--- config.mk ---
export PLATFORM = asap7
export DESIGN_NAME = guess_judge_flat
export DESIGN_NICKNAME = d
export VERILOG_FILES = /design/src/rtl/guess_judge_if.sv /design/src/rtl/guess_judge.sv /design/src/flat_wrapper.sv
export SDC_FILE = /design/constraint.sdc
export NUM_CORES = 1
export LEC_CHECK = 0
export BUFFER_PORTS_ARGS = -buffer_cell BUFx4_ASAP7_75t_R
export CORE_MARGIN = 2
export CORE_UTILIZATION = 55
export CORNER = BC
export CTS_CLUSTER_DIAMETER = 50
export CTS_CLUSTER_SIZE = 20
export DETAILED_ROUTE_END_ITERATION = 7
export PLACE_DENSITY = 0.91
export SYNTH_ARGS = -nofsm -noshare
export SYNTH_HDL_FRONTEND = slang
export SYNTH_SLANG_ARGS = --single-unit
--- constraint.sdc ---
# times in ps, capacitances in fF
create_clock -name clk -period 280 [get_ports clk]
set_clock_uncertainty 20 [all_clocks]
set_input_delay 28 -clock clk [delete_from_list [all_inputs] [get_ports clk]]
set_output_delay 28 -clock clk [all_outputs]
set_load 2 [all_outputs]
--- src/rtl/guess_judge_if.sv ---
// Guess/target/feedback bundle between the input block, the judge and the display logic.
// master drives the guess, target and game control; slave returns the judgement and game status.
interface guess_judge_if;
    logic       confirm;
    logic [3:0] guess_digit_1;
    logic [3:0] guess_digit_2;
    logic [3:0] guess_digit_3;
    logic [3:0] target_digit_1;
    logic [3:0] target_digit_2;
    logic [3:0] target_digit_3;
    logic [1:0] max_digits;
    logic       new_game;
    logic       result_valid;
    logic       result_higher;
    logic       result_lower;
    logic       result_correct;
    logic [3:0] attempts_used;
    logic [3:0] attempts_left;
    logic       busy;
    logic       game_won;
    logic       game_over;

    modport master (
        output confirm, guess_digit_1, guess_digit_2, guess_digit_3,
        output target_digit_1, target_digit_2, target_digit_3, max_digits, new_game,
        input  result_valid, result_higher, result_lower, result_correct,
        input  attempts_used, attempts_left, busy, game_won, game_over
    );

    modport slave (
        input  confirm, guess_digit_1, guess_digit_2, guess_digit_3,
        input  target_digit_1, target_digit_2, target_digit_3, max_digits, new_game,
        output result_valid, result_higher, result_lower, result_correct,
        output attempts_used, attempts_left, busy, game_won, game_over
    );
endinterface

--- src/rtl/guess_judge.sv ---
// Judges a locked-in BCD guess against the target: higher/lower/correct, attempt count, won/lost.
// Result 3 edges after a confirm rise; confirm rises while busy or game over are dropped.
module guess_judge #(
    parameter int MAX_ATTEMPTS = 7
) (
    input  logic          clk,
    input  logic          reset,
    guess_judge_if.slave  bus
);
    typedef enum logic [2:0] {PLAY, CAPTURE, EVAL, WON, LOST} state_t;

    localparam logic [3:0] MAX_A = 4'(MAX_ATTEMPTS);

    state_t      state;
    state_t      state_nxt;
    logic        confirm_q;
    logic        confirm_rise;
    logic [1:0]  eff_digits;
    logic [11:0] guess_q;
    logic [11:0] target_num;
    logic [3:0]  used_q;
    logic [3:0]  used_nxt;
    logic        valid_q;
    logic        higher_q;
    logic        lower_q;
    logic        correct_q;

    // Digits above the active count are zeroed, so a 3-digit concatenation compares
    // hundreds first, then tens, then ones.
    function automatic logic [11:0] mask_num(input logic [3:0] d3, input logic [3:0] d2,
                                             input logic [3:0] d1, input logic [1:0] n);
        mask_num = {(n == 2'd3) ? d3 : 4'd0, (n >= 2'd2) ? d2 : 4'd0, d1};
    endfunction

    assign confirm_rise = bus.confirm & ~confirm_q;
    assign eff_digits   = (bus.max_digits == 2'd0) ? 2'd1 : bus.max_digits;
    assign target_num   = mask_num(bus.target_digit_3, bus.target_digit_2,
                                   bus.target_digit_1, eff_digits);
    assign used_nxt     = (used_q == MAX_A) ? MAX_A : used_q + 4'd1;

    always_ff @(posedge clk or posedge reset) begin
        if (reset) state <= PLAY;
        else       state <= state_nxt;
    end

    always_comb begin
        state_nxt = state;
        if (bus.new_game) begin
            state_nxt = PLAY;
        end else begin
            case (state)
                PLAY:    if (confirm_rise) state_nxt = CAPTURE;
                CAPTURE: state_nxt = EVAL;
                EVAL: begin
                    if (guess_q == target_num)   state_nxt = WON;
                    else if (used_nxt == MAX_A)  state_nxt = LOST;
                    else                         state_nxt = PLAY;
                end
                default: state_nxt = state;
            endcase
        end
    end

    always_comb begin
        bus.busy      = (state == CAPTURE) || (state == EVAL);
        bus.game_won  = (state == WON);
        bus.game_over = (state == WON) || (state == LOST);
    end

    always_ff @(posedge clk or posedge reset) begin
        if (reset) begin
            confirm_q <= 1'b0;
            guess_q   <= 12'd0;
            used_q    <= 4'd0;
            valid_q   <= 1'b0;
            higher_q  <= 1'b0;
            lower_q   <= 1'b0;
            correct_q <= 1'b0;
        end else begin
            confirm_q <= bus.confirm;
            valid_q   <= 1'b0;
            if (bus.new_game) begin
                used_q    <= 4'd0;
                higher_q  <= 1'b0;
                lower_q   <= 1'b0;
                correct_q <= 1'b0;
            end else if (state == CAPTURE) begin
                guess_q <= mask_num(bus.guess_digit_3, bus.guess_digit_2,
                                    bus.guess_digit_1, eff_digits);
            end else if (state == EVAL) begin
                valid_q   <= 1'b1;
                higher_q  <= target_num > guess_q;
                lower_q   <= target_num < guess_q;
                correct_q <= target_num == guess_q;
                used_q    <= used_nxt;
            end
        end
    end

    assign bus.result_valid   = valid_q;
    assign bus.result_higher  = higher_q;
    assign bus.result_lower   = lower_q;
    assign bus.result_correct = correct_q;
    assign bus.attempts_used  = used_q;
    assign bus.attempts_left  = MAX_A - used_q;
endmodule

--- src/flat_wrapper.sv ---
// flat-port wrapper written by rule: the top's interface ports become plain ports
module guess_judge_flat 
#(
    parameter int MAX_ATTEMPTS = 7
)
  (clk, reset, bus_confirm, bus_guess_digit_1, bus_guess_digit_2, bus_guess_digit_3, bus_target_digit_1, bus_target_digit_2, bus_target_digit_3, bus_max_digits, bus_new_game, bus_result_valid, bus_result_higher, bus_result_lower, bus_result_correct, bus_attempts_used, bus_attempts_left, bus_busy, bus_game_won, bus_game_over);
  guess_judge_if bus_i ();
  input  logic clk;
  input  logic reset;
  input wire logic [$bits(bus_i.confirm)-1:0] bus_confirm;
  input wire logic [$bits(bus_i.guess_digit_1)-1:0] bus_guess_digit_1;
  input wire logic [$bits(bus_i.guess_digit_2)-1:0] bus_guess_digit_2;
  input wire logic [$bits(bus_i.guess_digit_3)-1:0] bus_guess_digit_3;
  input wire logic [$bits(bus_i.target_digit_1)-1:0] bus_target_digit_1;
  input wire logic [$bits(bus_i.target_digit_2)-1:0] bus_target_digit_2;
  input wire logic [$bits(bus_i.target_digit_3)-1:0] bus_target_digit_3;
  input wire logic [$bits(bus_i.max_digits)-1:0] bus_max_digits;
  input wire logic [$bits(bus_i.new_game)-1:0] bus_new_game;
  output wire logic [$bits(bus_i.result_valid)-1:0] bus_result_valid;
  output wire logic [$bits(bus_i.result_higher)-1:0] bus_result_higher;
  output wire logic [$bits(bus_i.result_lower)-1:0] bus_result_lower;
  output wire logic [$bits(bus_i.result_correct)-1:0] bus_result_correct;
  output wire logic [$bits(bus_i.attempts_used)-1:0] bus_attempts_used;
  output wire logic [$bits(bus_i.attempts_left)-1:0] bus_attempts_left;
  output wire logic [$bits(bus_i.busy)-1:0] bus_busy;
  output wire logic [$bits(bus_i.game_won)-1:0] bus_game_won;
  output wire logic [$bits(bus_i.game_over)-1:0] bus_game_over;
  assign bus_i.confirm = bus_confirm;
  assign bus_i.guess_digit_1 = bus_guess_digit_1;
  assign bus_i.guess_digit_2 = bus_guess_digit_2;
  assign bus_i.guess_digit_3 = bus_guess_digit_3;
  assign bus_i.target_digit_1 = bus_target_digit_1;
  assign bus_i.target_digit_2 = bus_target_digit_2;
  assign bus_i.target_digit_3 = bus_target_digit_3;
  assign bus_i.max_digits = bus_max_digits;
  assign bus_i.new_game = bus_new_game;
  assign bus_result_valid = bus_i.result_valid;
  assign bus_result_higher = bus_i.result_higher;
  assign bus_result_lower = bus_i.result_lower;
  assign bus_result_correct = bus_i.result_correct;
  assign bus_attempts_used = bus_i.attempts_used;
  assign bus_attempts_left = bus_i.attempts_left;
  assign bus_busy = bus_i.busy;
  assign bus_game_won = bus_i.game_won;
  assign bus_game_over = bus_i.game_over;
  guess_judge #(.MAX_ATTEMPTS(MAX_ATTEMPTS)) u_core (.clk(clk), .reset(reset), .bus(bus_i));
endmodule
-- Word level (Yosys, flattened, before mapping)
Cells that the tools add are included.
- output and inout port bits: 15
- logic and storage cells: 62
- input bits: 30
- register bits after elaboration: 24
- mux-type cells: 26
- eq/ne operators: 11
- add/sub/neg operators: 2
- reductions and logical operators: 9
- bitwise operators: 3
- $lt $le $gt $ge: 3
- operators with widths (kind ; count):
    4-bit 2-to-1 mux ; 8
    12-bit equality test ; 2
    12-bit > comparator ; 1
    12-bit < comparator ; 1
    1-bit 2-to-1 mux ; 12
    3-bit 2-to-1 mux ; 4
    3-bit case mux with 3 select lines ; 1
    4-bit by 3-bit equality test with 1-bit output, second input constant ; 2
    3-bit by 2-bit equality test with 1-bit output, second input constant ; 2
    2-bit AND reduction ; 3
    4-bit by 1-bit adder with 4-bit output, second input constant ; 1
    4-bit nonzero test ; 1
    3-bit by 4-bit subtractor with 4-bit output, first input constant ; 1
    3-bit by 1-bit equality test with 1-bit output, second input constant ; 1
    3-bit equality test, second input constant ; 1
    3-bit zero test ; 1
    3-bit by 2-bit != test with 1-bit output, second input constant ; 1
    2-bit equality test, second input constant ; 1
    2-bit greater-or-equal comparator, second input constant ; 1
    2-bit zero test ; 1
    1-bit logical OR ; 2
    2-bit 2-to-1 mux ; 1
    2-bit != test, second input constant ; 1
    1-bit NOT ; 2
    other kinds (2) ; 2

-- Depth between registers and ports, before layout
Gate-level depths: netlist (run 1).
- depth after elaboration: 8
- depth in mapped cells: 7
- gate-level depth less buffers: 6

-- Worst setup path after synthesis (run 1)
OpenSTA, ideal clock, no wires.
- path type: register to register
- from: register u_core.guess_q[10]
- to: register u_core.state[0]
- setup slack: 57.7 ps
- cell stages (with the launch flop): 8
- clock period less this slack: 222.3 ps
- buffers on the path: 1
- required time: 245.3 ps
- arrival time: 187.7 ps
- setup time: 14.7 ps
- path through: DFFASRHQNx1 -> BUFx6f -> XNOR2x1 -> OR4x1 -> AO33x2 -> OR4x1 -> NOR2x1 -> OA21x2
- word-level cells in the longest chain between the ends: 4
- RTL lines (what ; line ; text):
    start: declaration ; guess_judge.sv:19 ; logic [11:0] guess_q;
    start signal: assignment ; guess_judge.sv:88 ; guess_q <= mask_num(bus.guess_digit_3, bus.guess_digit_2,
    12-bit equality test ; guess_judge.sv:55 ; if (guess_q == target_num) state_nxt = WON;
    3-bit 2-to-1 mux ; guess_judge.sv:55 ;
    3-bit case mux with 3 select lines ; guess_judge.sv:51 ; case (state)
    3-bit 2-to-1 mux ; guess_judge.sv:48 ; if (bus.new_game) begin
    end signal: assignment ; guess_judge.sv:43 ; else state <= state_nxt;
    end: declaration ; guess_judge.sv:14 ; state_t state;
Every way passes these cells.
A chain may end at the register's enable or synchronous reset.

-- Worst setup path in the final report (run 1)
Ends and elaborated chain as after synthesis.

==> results.yml, run 1 <==
setup_path:
  critical_path.slowest_cell: "DFFASRHQNx1"
  end_kind: "flop"
  cp_cell_sequence: "XNOR2x1 -> OR4x1 -> AO33x2 -> OR4x1 -> NOR2x1 -> OA21x2"
  critPathMaxStageDelay_ps: 65
  crit_top_cell: "OR4x1"
  required_ps: 285
  crit_fanout: 7
  criticalPathCategory: "reg -> reg"
  crit_arrival_ps: 249
  r2r_slack_ps: 37
  start_kind: "flop"
drt:
  drt_iter0_markers: 37
  vias: 2010
  final_antenna_net_count: 0
  wl_um: 515
  wl_per_cell_um: 1.65
  via_per_inst: 6.42
  drc: 0
  firstDrtPassIters: 2
place:
  hpwlAfterDp_um: 412
  io_buffers: 44
  gp_congestion: 0.503
clocking:
  cts_tree: "built"
  cts-root-buf: "BUFx2"
  clockBufferDepth: 2
  htree_levels: 1
  clk_latency_ps: 37
  clkTransAtPathRegs_ps: 32
  cts_buffers: 3
  cts_sinks: 24
  post-cts-setup-buffers: 0
synthesis:
  yosys.cell_count.top_type: "INVx1"
  synth_cell_type_count: 36
  yosys.area.top_type_share_pct: 37.0
  synth_sequential_area_ratio_pct: 37.0
  netlist_top_cells_area: "DFFASRHQNx1, AO21x1, INVx1"
  yosysTopAreaCell: "DFFASRHQNx1"
  netlist_instances: 184
  syn_area_per_cell_um2: 0.134
  ys_warn_count: 1
  netlist_area_um2: 24.6
  ys_ff_latch: 24
  yosys-top-cells-count: "INVx1, DFFASRHQNx1, AO21x1"
  async_flop_share_pct: 100
  ys.flop_type: "DFFASRHQNx1"
timing:
  rsz0062_at_grt: "no"
  drv_slew: 0
  timing.fmax_mhz: 4110
  finalCritPeriodShare_pct: 87.0
  relSlewSlack_pct: 54.1
  fin_setup_tns_ps: 0
  setup_viol: 0
  hold_ws_ps: 0.583
  hold_violations: 0
  fin_crit_ps: 243
  worst_pin_slew_ps: 147
global_routing:
  grt_pass1_vias: 1860
  grt_pass1_wl_um: 844
  overflow: 0
  grtUsageTotal_pct: 5.65
  grt_max_degree: 25
floorplanning:
  dieArea_um2: 114
  die_w_um: 10.7
  initial_core_util_pct: 57.5
  std_cell_rows: 24
  core_um2: 42.7
  fp.dieH_um: 10.7
  ios: 45
finish:
  final_util_pct: 75.5
  diodes: 0
  syn_to_final_growth_pct: 31.3
  fill_cells: 195
  fin_nets: 296
  final_layout_size_suffix_gt1_share_pct: 41.5
run:
  maxCapViolCount: 0
pwr:
  p_leak_nw: 17.5
  powerDensity_nw_per_um2: 18000
  total_power_mw: 0.581
  ir_drop_mv: 4.15
hold_path:
  hold_path.class: "in -> reg"
outcome:
  outcome: "finished, final reports clean"
-- metal layers --
| metal | vias to the layer above | track usage, % | wire, µm |
|---|---|---|---|
| M5 | 0 | 3.10 | 44 |
| M3 | 122 | 11.7 | 249 |
| M7 | - | 0 | 0 |
| M2 | 1081 | 11.0 | 172 |
| M4 | 30 | 1.79 | 49 |
| M6 | 0 | 0 | 0 |
| M1 | 777 | - | - |
-- sequential cells by signal, summed over array words and instances, names as in the netlist --
register	flops
u_core.bus.result_lower	1
u_core.bus.result_valid	1
u_core.bus.attempts_used	4
u_core.bus.result_higher	1
u_core.bus.result_correct	1
u_core.guess_q	12
u_core.confirm_q	1
u_core.state	3
-- cells in the final DEF (no fill, tap or decap), types with 2 or more instances in the layout --
master,synthesis,layout
AOI21x1,5,5
OA211x2,8,8
AO21x1,17,17
NAND2x1,12,12
OR2x2,3,3
AND3x1,11,11
BUFx4,0,44
MAJx2,4,4
AO32x1,2,2
NOR2x1,5,5
TIEHIx1,1,24
XOR2x2,4,4
OR3x1,6,6
OR5x1,2,2
OR4x1,4,4
INVx1,27,27
DFFASRHQNx1,24,24
AND5x1,3,3
BUFx2,7,24
NOR3x1,2,2
AND4x1,5,5
AND2x2,4,4
XNOR2x2,4,4
OAI21x1,2,2
OA21x2,6,6
OAI22x1,2,2
XNOR2x1,2,2
-- per-stage QoR --
stage	worst slack (ps)	cell area (µm²)	instances
after floorplan	57.7	25.6	207
after global placement	46.5	30.4	288
after detailed placement	43.5	30.4	288
after CTS	38.2	32.3	313
after global routing	31.5	32.3	313
final	36.5	32.3	313
-- report_power, final --
group | leakage [nW] | internal [mW] | switching (mW)
Clock | 0.179 | 0.0169 | 0.0423
Combinational | 14.7 | 0.186 | 0.134
Sequential | 2.58 | 0.151 | 0.0496
-- cell type report --
cell class	count	area, µm²	share of cell area [%]
multi-input combinational	121	13.2	41.0
sequential	24	9.10	28.2
tap	48	1.40	4.34
clock inverter	1	0.0729	0.226
tie	24	1.05	3.25
inverter	27	1.18	3.66
clock buffer	3	0.219	0.678
timing repair buffer	65	6.02	18.7
-- worst max-delay path, delay by kind of cell, from the launching register on --
family | cells | cell delay, ps
xor+xnor | 1 | 22
simple gates | 3 | 72
flops | 1 | 65
compound gates | 2 | 51
-- cells by family (layout without fill, tap and decap cells) --
group / count (synthesis) / count (layout) / share of synthesized area [%]
simple gates: 59 / 59 / 23.0
other cells: 1 / 24 / 0.178
fa+ha+maj: 4 / 4 / 2.14
buf+inv: 38 / 96 / 9.02
compound gates: 48 / 48 / 22.0
xor+xnor: 10 / 10 / 6.65
flops: 24 / 24 / 37.0
-- worst paths after layout --
check / depth (start not counted) / end / start
min reg2reg: 2 / u_core.bus.result_higher$_DFFE_PP0P_ / u_core.bus.result_higher$_DFFE_PP0P_
max: 6 / u_core.state[0]$_DFFE_PP0P_ / u_core.guess_q[10]$_DFFE_PP0P_
max reg2reg: 6 / u_core.state[0]$_DFFE_PP0P_ / u_core.guess_q[10]$_DFFE_PP0P_
max in group asynchronous: 2 / u_core.guess_q[9]$_DFFE_PP0P_ / reset
min: 3 / u_core.bus.result_valid$_DFF_PP0_ / bus_new_game
min in group asynchronous: 2 / u_core.bus.attempts_used[2]$_DFFE_PP0P_ / reset
-- timing repair --
item | 4_1_cts | 5_1_grt
hold buffers | 21 | 0
hold endpoints to repair | 17 | 0
gates resized for setup | 0 | 0
setup endpoints to repair | 0 | 0
(Power assumes the default switching activity.)
==> run 2, diff against run 1 <==
CAP_MARGIN = 20   (was unset)
MAX_ROUTING_LAYER = M5   (was unset)
==> run 2 against run 1 <==
Clock-buffer cell count unchanged. Combinational power about the same. First-iteration DRC count unchanged. Utilization up 0.17 points. Final cell count up 0.32%.
==> results.yml, run 2 (synthesis results as in run 1) <==
finish:
  syn_to_final_growth_pct: 31.6
  regMostFlops: "u_core.guess_q"
  final_common_cell: "BUFx4"
  multi_input_area_um2: 13.2
  fill_cells: 203
  final_cell_mix: "BUFx4, INVx1, BUFx2, DFFASRHQNx1, TIEHIx1"
  fin_nets: 297
  diodes: 0
  seq_area_um2: 9.10
  largest_register_ffs: 12
  final_layout_size_suffix_gt1_share_pct: 41.7
timing:
  fin_crit_ps: 242
  fin_setup_tns_ps: 0
  setup_viol: 0
  relSlewSlack_pct: 52.7
  worst_pin_slew_ps: 151
  rsz0062_at_grt: "no"
  drv_slew: 0
  hold_violations: 0
  timing.fmax_mhz: 4140
  finalCritPeriodShare_pct: 86.3
clocking:
  cts_tree: "built"
  htree_levels: 1
  clkTransAtPathRegs_ps: 32
  cts-root-buf: "BUFx2"
  clockBufferDepth: 2
  clk_latency_ps: 37
  cts_buffers: 3
  cts_sinks: 24
place:
  hpwlAfterDp_um: 401
  io_buffers: 44
  gp_congestion: 0.556
hold_path:
  worstHoldStart: "bus_max_digits[1]"
  hold_path_end: "u_core.guess_q[7]$_DFFE_PP0P_"
  min_path_cells: 3
  hold_path.class: "in -> reg"
global_routing:
  grt_max_degree: 25
  grt_pass1_wl_um: 806
  grtUsageTotal_pct: 7.11
  overflow: 0
  grt_pass1_vias: 1831
floorplanning:
  ios: 45
  initial_core_util_pct: 57.5
  die_w_um: 10.7
  core_um2: 42.7
  std_cell_rows: 24
  fp.dieH_um: 10.7
  dieArea_um2: 114
drt:
  m3WireLength_um: 234
  route.layer.m2.wl_um: 174
  via_per_inst: 6.25
  final_antenna_net_count: 0
  drt_iter0_markers: 37
  drc: 0
  wl_m4_um: 46
  vias: 1964
  wl_um: 508
  firstDrtPassIters: 3
  wl_per_cell_um: 1.62
setup_path:
  crit_arrival_ps: 247
  start_kind: "flop"
  worstReg2RegStart: "u_core.guess_q[10]$_DFFE_PP0P_"
  r2r_cells: 6
  crit_fanout: 7
  r2r-end: "u_core.state[0]$_DFFE_PP0P_"
  end_kind: "flop"
  criticalPathCategory: "reg -> reg"
  r2r_slack_ps: 38
  required_ps: 285
run:
  maxCapViolCount: 0
outcome:
  outcome: "finished, final reports clean"
pwr:
  ir_drop_mv: 4.49
  total_power_mw: 0.580
  p_leak_nw: 17.5
  powerDensity_nw_per_um2: 17900
run 2: worst max path at each step:
| stage | slack (ps) | end | start |
|---|---|---|---|
| finish | 38 | u_core.state[0]$_DFFE_PP0P_ | u_core.guess_q[10]$_DFFE_PP0P_ |
| global route | 34 | u_core.state[0]$_DFFE_PP0P_ | u_core.guess_q[10]$_DFFE_PP0P_ |
| CTS | 39 | u_core.state[0]$_DFFE_PP0P_ | u_core.guess_q[10]$_DFFE_PP0P_ |
| detailed placement | 44 | u_core.state[0]$_DFFE_PP0P_ | u_core.guess_q[10]$_DFFE_PP0P_ |
| global placement | 46 | u_core.state[0]$_DFFE_PP0P_ | u_core.guess_q[9]$_DFFE_PP0P_ |
| floorplan | 58 | u_core.state[0]$_DFFE_PP0P_ | u_core.guess_q[10]$_DFFE_PP0P_ |
run 2: cell type report:
| cell class | instances | share of cell area, % |
|---|---|---|
| Tie cell | 24 | 3.25 |
| Sequential cell | 24 | 28.1 |
| Timing Repair Buffer | 66 | 18.9 |
| Multi-Input combinational cell | 121 | 40.9 |
| Tap cell | 48 | 4.33 |
| Clock inverter | 1 | 0.226 |
| Clock buffer | 3 | 0.677 |
| Inverter | 27 | 3.65 |
run 2: routing by layer:
layer / GRT usage, % / share of wire [%] / vias to the layer above
M7: - / 0 / -
M6: - / 0 / 0
M5: 3.83 / 10 / 0
M4: 1.50 / 9.1 / 30
M3: 10.7 / 46 / 122
M2: 10.8 / 34 / 1033
M1: - / - / 779
run 2: report_power, final:
group / internal (mW) / switching [mW] / total, mW
Clock: 0.0169 / 0.0420 / 0.0588
Sequential: 0.151 / 0.0493 / 0.200
Combinational: 0.187 / 0.134 / 0.321
Total: 0.355 / 0.226 / 0.580
run 2: timing repair:
item                                    in CTS  in global routing
gates resized for setup                      0                  0
setup buffers                                0                  0
hold endpoints to repair                    17                  0
endpoints found under the setup margin       0                  0
hold buffers                                22                  0
run 2: metrics by stage:
| step | util, % | cells | hold slack (ps) | area [µm²] | setup slack [ps] |
|---|---|---|---|---|---|
| floorplan | - | 207 | -1.97 | 25.6 | 57.7 |
| global placement | 71.3 | 288 | 14.9 | 30.4 | 46.4 |
| detailed placement | 71.3 | 288 | 14.9 | 30.4 | 44.4 |
| CTS | 75.7 | 314 | 2.31 | 32.3 | 38.8 |
| global route | 75.7 | 314 | 2.06 | 32.3 | 34.2 |
| finish | 75.7 | 314 | 3.58 | 32.3 | 38.5 |
run 2: critical path, cell delays in order (launching register included):
cell	delay [ps]
DFFASRHQNx1	65
XNOR2x1	22
OR4x1	26
AO33x2	32
OR4x1	31
NOR2x1	14
OA21x2	18
==> run 3, diff against run 2 <==
CORE_ASPECT_RATIO = 0.5   (was unset)
==> run 3 against run 2 <==
Die area increased by 2.8%. Sequential share of layout area increased by 0.31 points. Critical path type unchanged. Sequential power about the same.
==> results.yml, run 3 (synthesis results as in run 1) <==
outcome:
  outcome: "finished, final reports clean"
clocking:
  htree_levels: 1
  cts_sinks: 24
  cts_buffers: 3
  cts-root-buf: "BUFx2"
  clk_latency_ps: 37
  cts_tree: "built"
  post-cts-setup-buffers: 0
  clockBufferDepth: 2
  clkTransAtPathRegs_ps: 28
floorplanning:
  core_um2: 40.6
  fp.dieH_um: 8.73
  std_cell_rows: 16
  dieArea_um2: 117
  ios: 45
  die_w_um: 13.5
  initial_core_util_pct: 60.5
global_routing:
  grt_pass1_wl_um: 891
  grt_pass1_vias: 1872
  overflow: 0
  grtUsageTotal_pct: 7.57
  grt_max_degree: 25
drt:
  wl_m4_um: 57
  route.layer.m2.wl_um: 191
  final_antenna_net_count: 0
  drc: 0
  drt_iter0_markers: 66
  m3WireLength_um: 260
  vias: 2013
  wl_um: 556
  firstDrtPassIters: 3
  wl_per_cell_um: 1.87
  via_per_inst: 6.76
pwr:
  p_leak_nw: 17.7
  ir_drop_mv: 4.76
  powerDensity_nw_per_um2: 18700
setup_path:
  end_kind: "flop"
  crit_fanout: 7
  start_kind: "flop"
  critPathMaxStageDelay_ps: 65
  cp_cell_sequence: "XNOR2x1 -> OR4x1 -> AO33x2 -> OR4x1 -> NOR2x1 -> OA21x2"
  crit_arrival_ps: 246
  crit_top_cell: "OR4x1"
  critical_path.slowest_cell: "DFFASRHQNx1"
  criticalPathCategory: "reg -> reg"
  required_ps: 286
timing:
  drv_slew: 0
  relSlewSlack_pct: 52.0
  setup_viol: 0
  finalCritPeriodShare_pct: 85.6
  fin_ws_ps: 40.4
  timing.fmax_mhz: 4170
  fin_crit_ps: 240
  rsz0062_at_grt: "no"
  hold_violations: 0
  fin_setup_tns_ps: 0
  worst_pin_slew_ps: 153
finish:
  instances_no_fill: 298
  final_common_cell: "BUFx4"
  final_cell_mix: "BUFx4, INVx1, BUFx2, DFFASRHQNx1, TIEHIx1"
  fin_nets: 297
  syn_to_final_growth_pct: 30.1
  fin_area_um2: 32.0
  largest_register_ffs: 12
  regMostFlops: "u_core.guess_q"
  diodes: 0
  final_layout_size_suffix_gt1_share_pct: 41.7
run:
  maxCapViolCount: 0
hold_path:
  hold_path.class: "in -> reg"
place:
  io_buffers: 44
  gp_congestion: 0.608
  hpwlAfterDp_um: 425
  post-place-ws_ps: 44.8
  place_inst: 273
  placement.cell_area_um2: 30.0
run 3: changes by cell type in the layout (fill, tap and decap cells not counted):
cell	delta
BUFx2	-1
BUFx3	+1
BUFx8	+1
INVx3	-1
run 3: power by group:
group / leakage (nW) / internal (mW) / switching (mW)
Clock: 0.283 / 0.0307 / 0.0390
Combinational: 14.8 / 0.188 / 0.139
Sequential: 2.58 / 0.151 / 0.0496
run 3: cell type report:
| type | count | area [µm²] |
|---|---|---|
| fill | 206 | 8.62 |
| sequential | 24 | 9.10 |
| multi-input combinational | 121 | 13.2 |
| timing repair buffer | 66 | 6.11 |
| inverter | 27 | 1.18 |
| tap | 32 | 0.933 |
| clock buffer | 4 | 0.394 |
| tie | 24 | 1.05 |
run 3: path summary, 6_finish.rpt:
| check | start | end | slack, ps | depth (start not counted) |
|---|---|---|---|---|
| worst max-delay path | u_core.guess_q[9]$_DFFE_PP0P_ | u_core.state[0]$_DFFE_PP0P_ | 40 | 6 |
| worst min register to register | u_core.bus.result_higher$_DFFE_PP0P_ | u_core.bus.result_higher$_DFFE_PP0P_ | 28 | 2 |
| min in group asynchronous | reset | u_core.guess_q[2]$_DFFE_PP0P_ | 9 | 2 |
| worst min-delay path | bus_new_game | u_core.bus.result_valid$_DFF_PP0_ | 2 | 3 |
| worst max register to register | u_core.guess_q[9]$_DFFE_PP0P_ | u_core.state[0]$_DFFE_PP0P_ | 40 | 6 |
| max in group asynchronous | reset | u_core.guess_q[9]$_DFFE_PP0P_ | 203 | 2 |
run 3: per-layer routing:
layer,global-route usage [%],share of wire (%),up-vias
M2,12.3,34,1064
M4,2.09,10,36
M6,-,0,0
M7,-,0,-
M5,3.15,8.3,0
M1,-,-,779
M3,11.0,47,134
run 3: critical path: cells and delay by family, from the launching register on:
family | cells | cell delay [ps]
flops | 1 | 65
compound gates | 2 | 51
simple gates | 3 | 72
xor+xnor | 1 | 22
run 3: per-stage QoR:
stage / hold WS, ps / power [mW] / util [%]
2_1_floorplan: -1.97 / 0.474 / -
3_3_place_gp: 14.8 / 0.517 / 74.0
3_5_place_dp: 14.9 / 0.522 / 74.0
4_1_cts: 1.38 / 0.597 / 78.8
5_1_grt: 1.36 / 0.617 / 78.8
6_report: 2.02 / 0.597 / 78.8
run 3: what timing repair did:
item                      CTS  global route
hold buffers               21             0
resized for setup           0             0
hold endpoints to repair   16             0
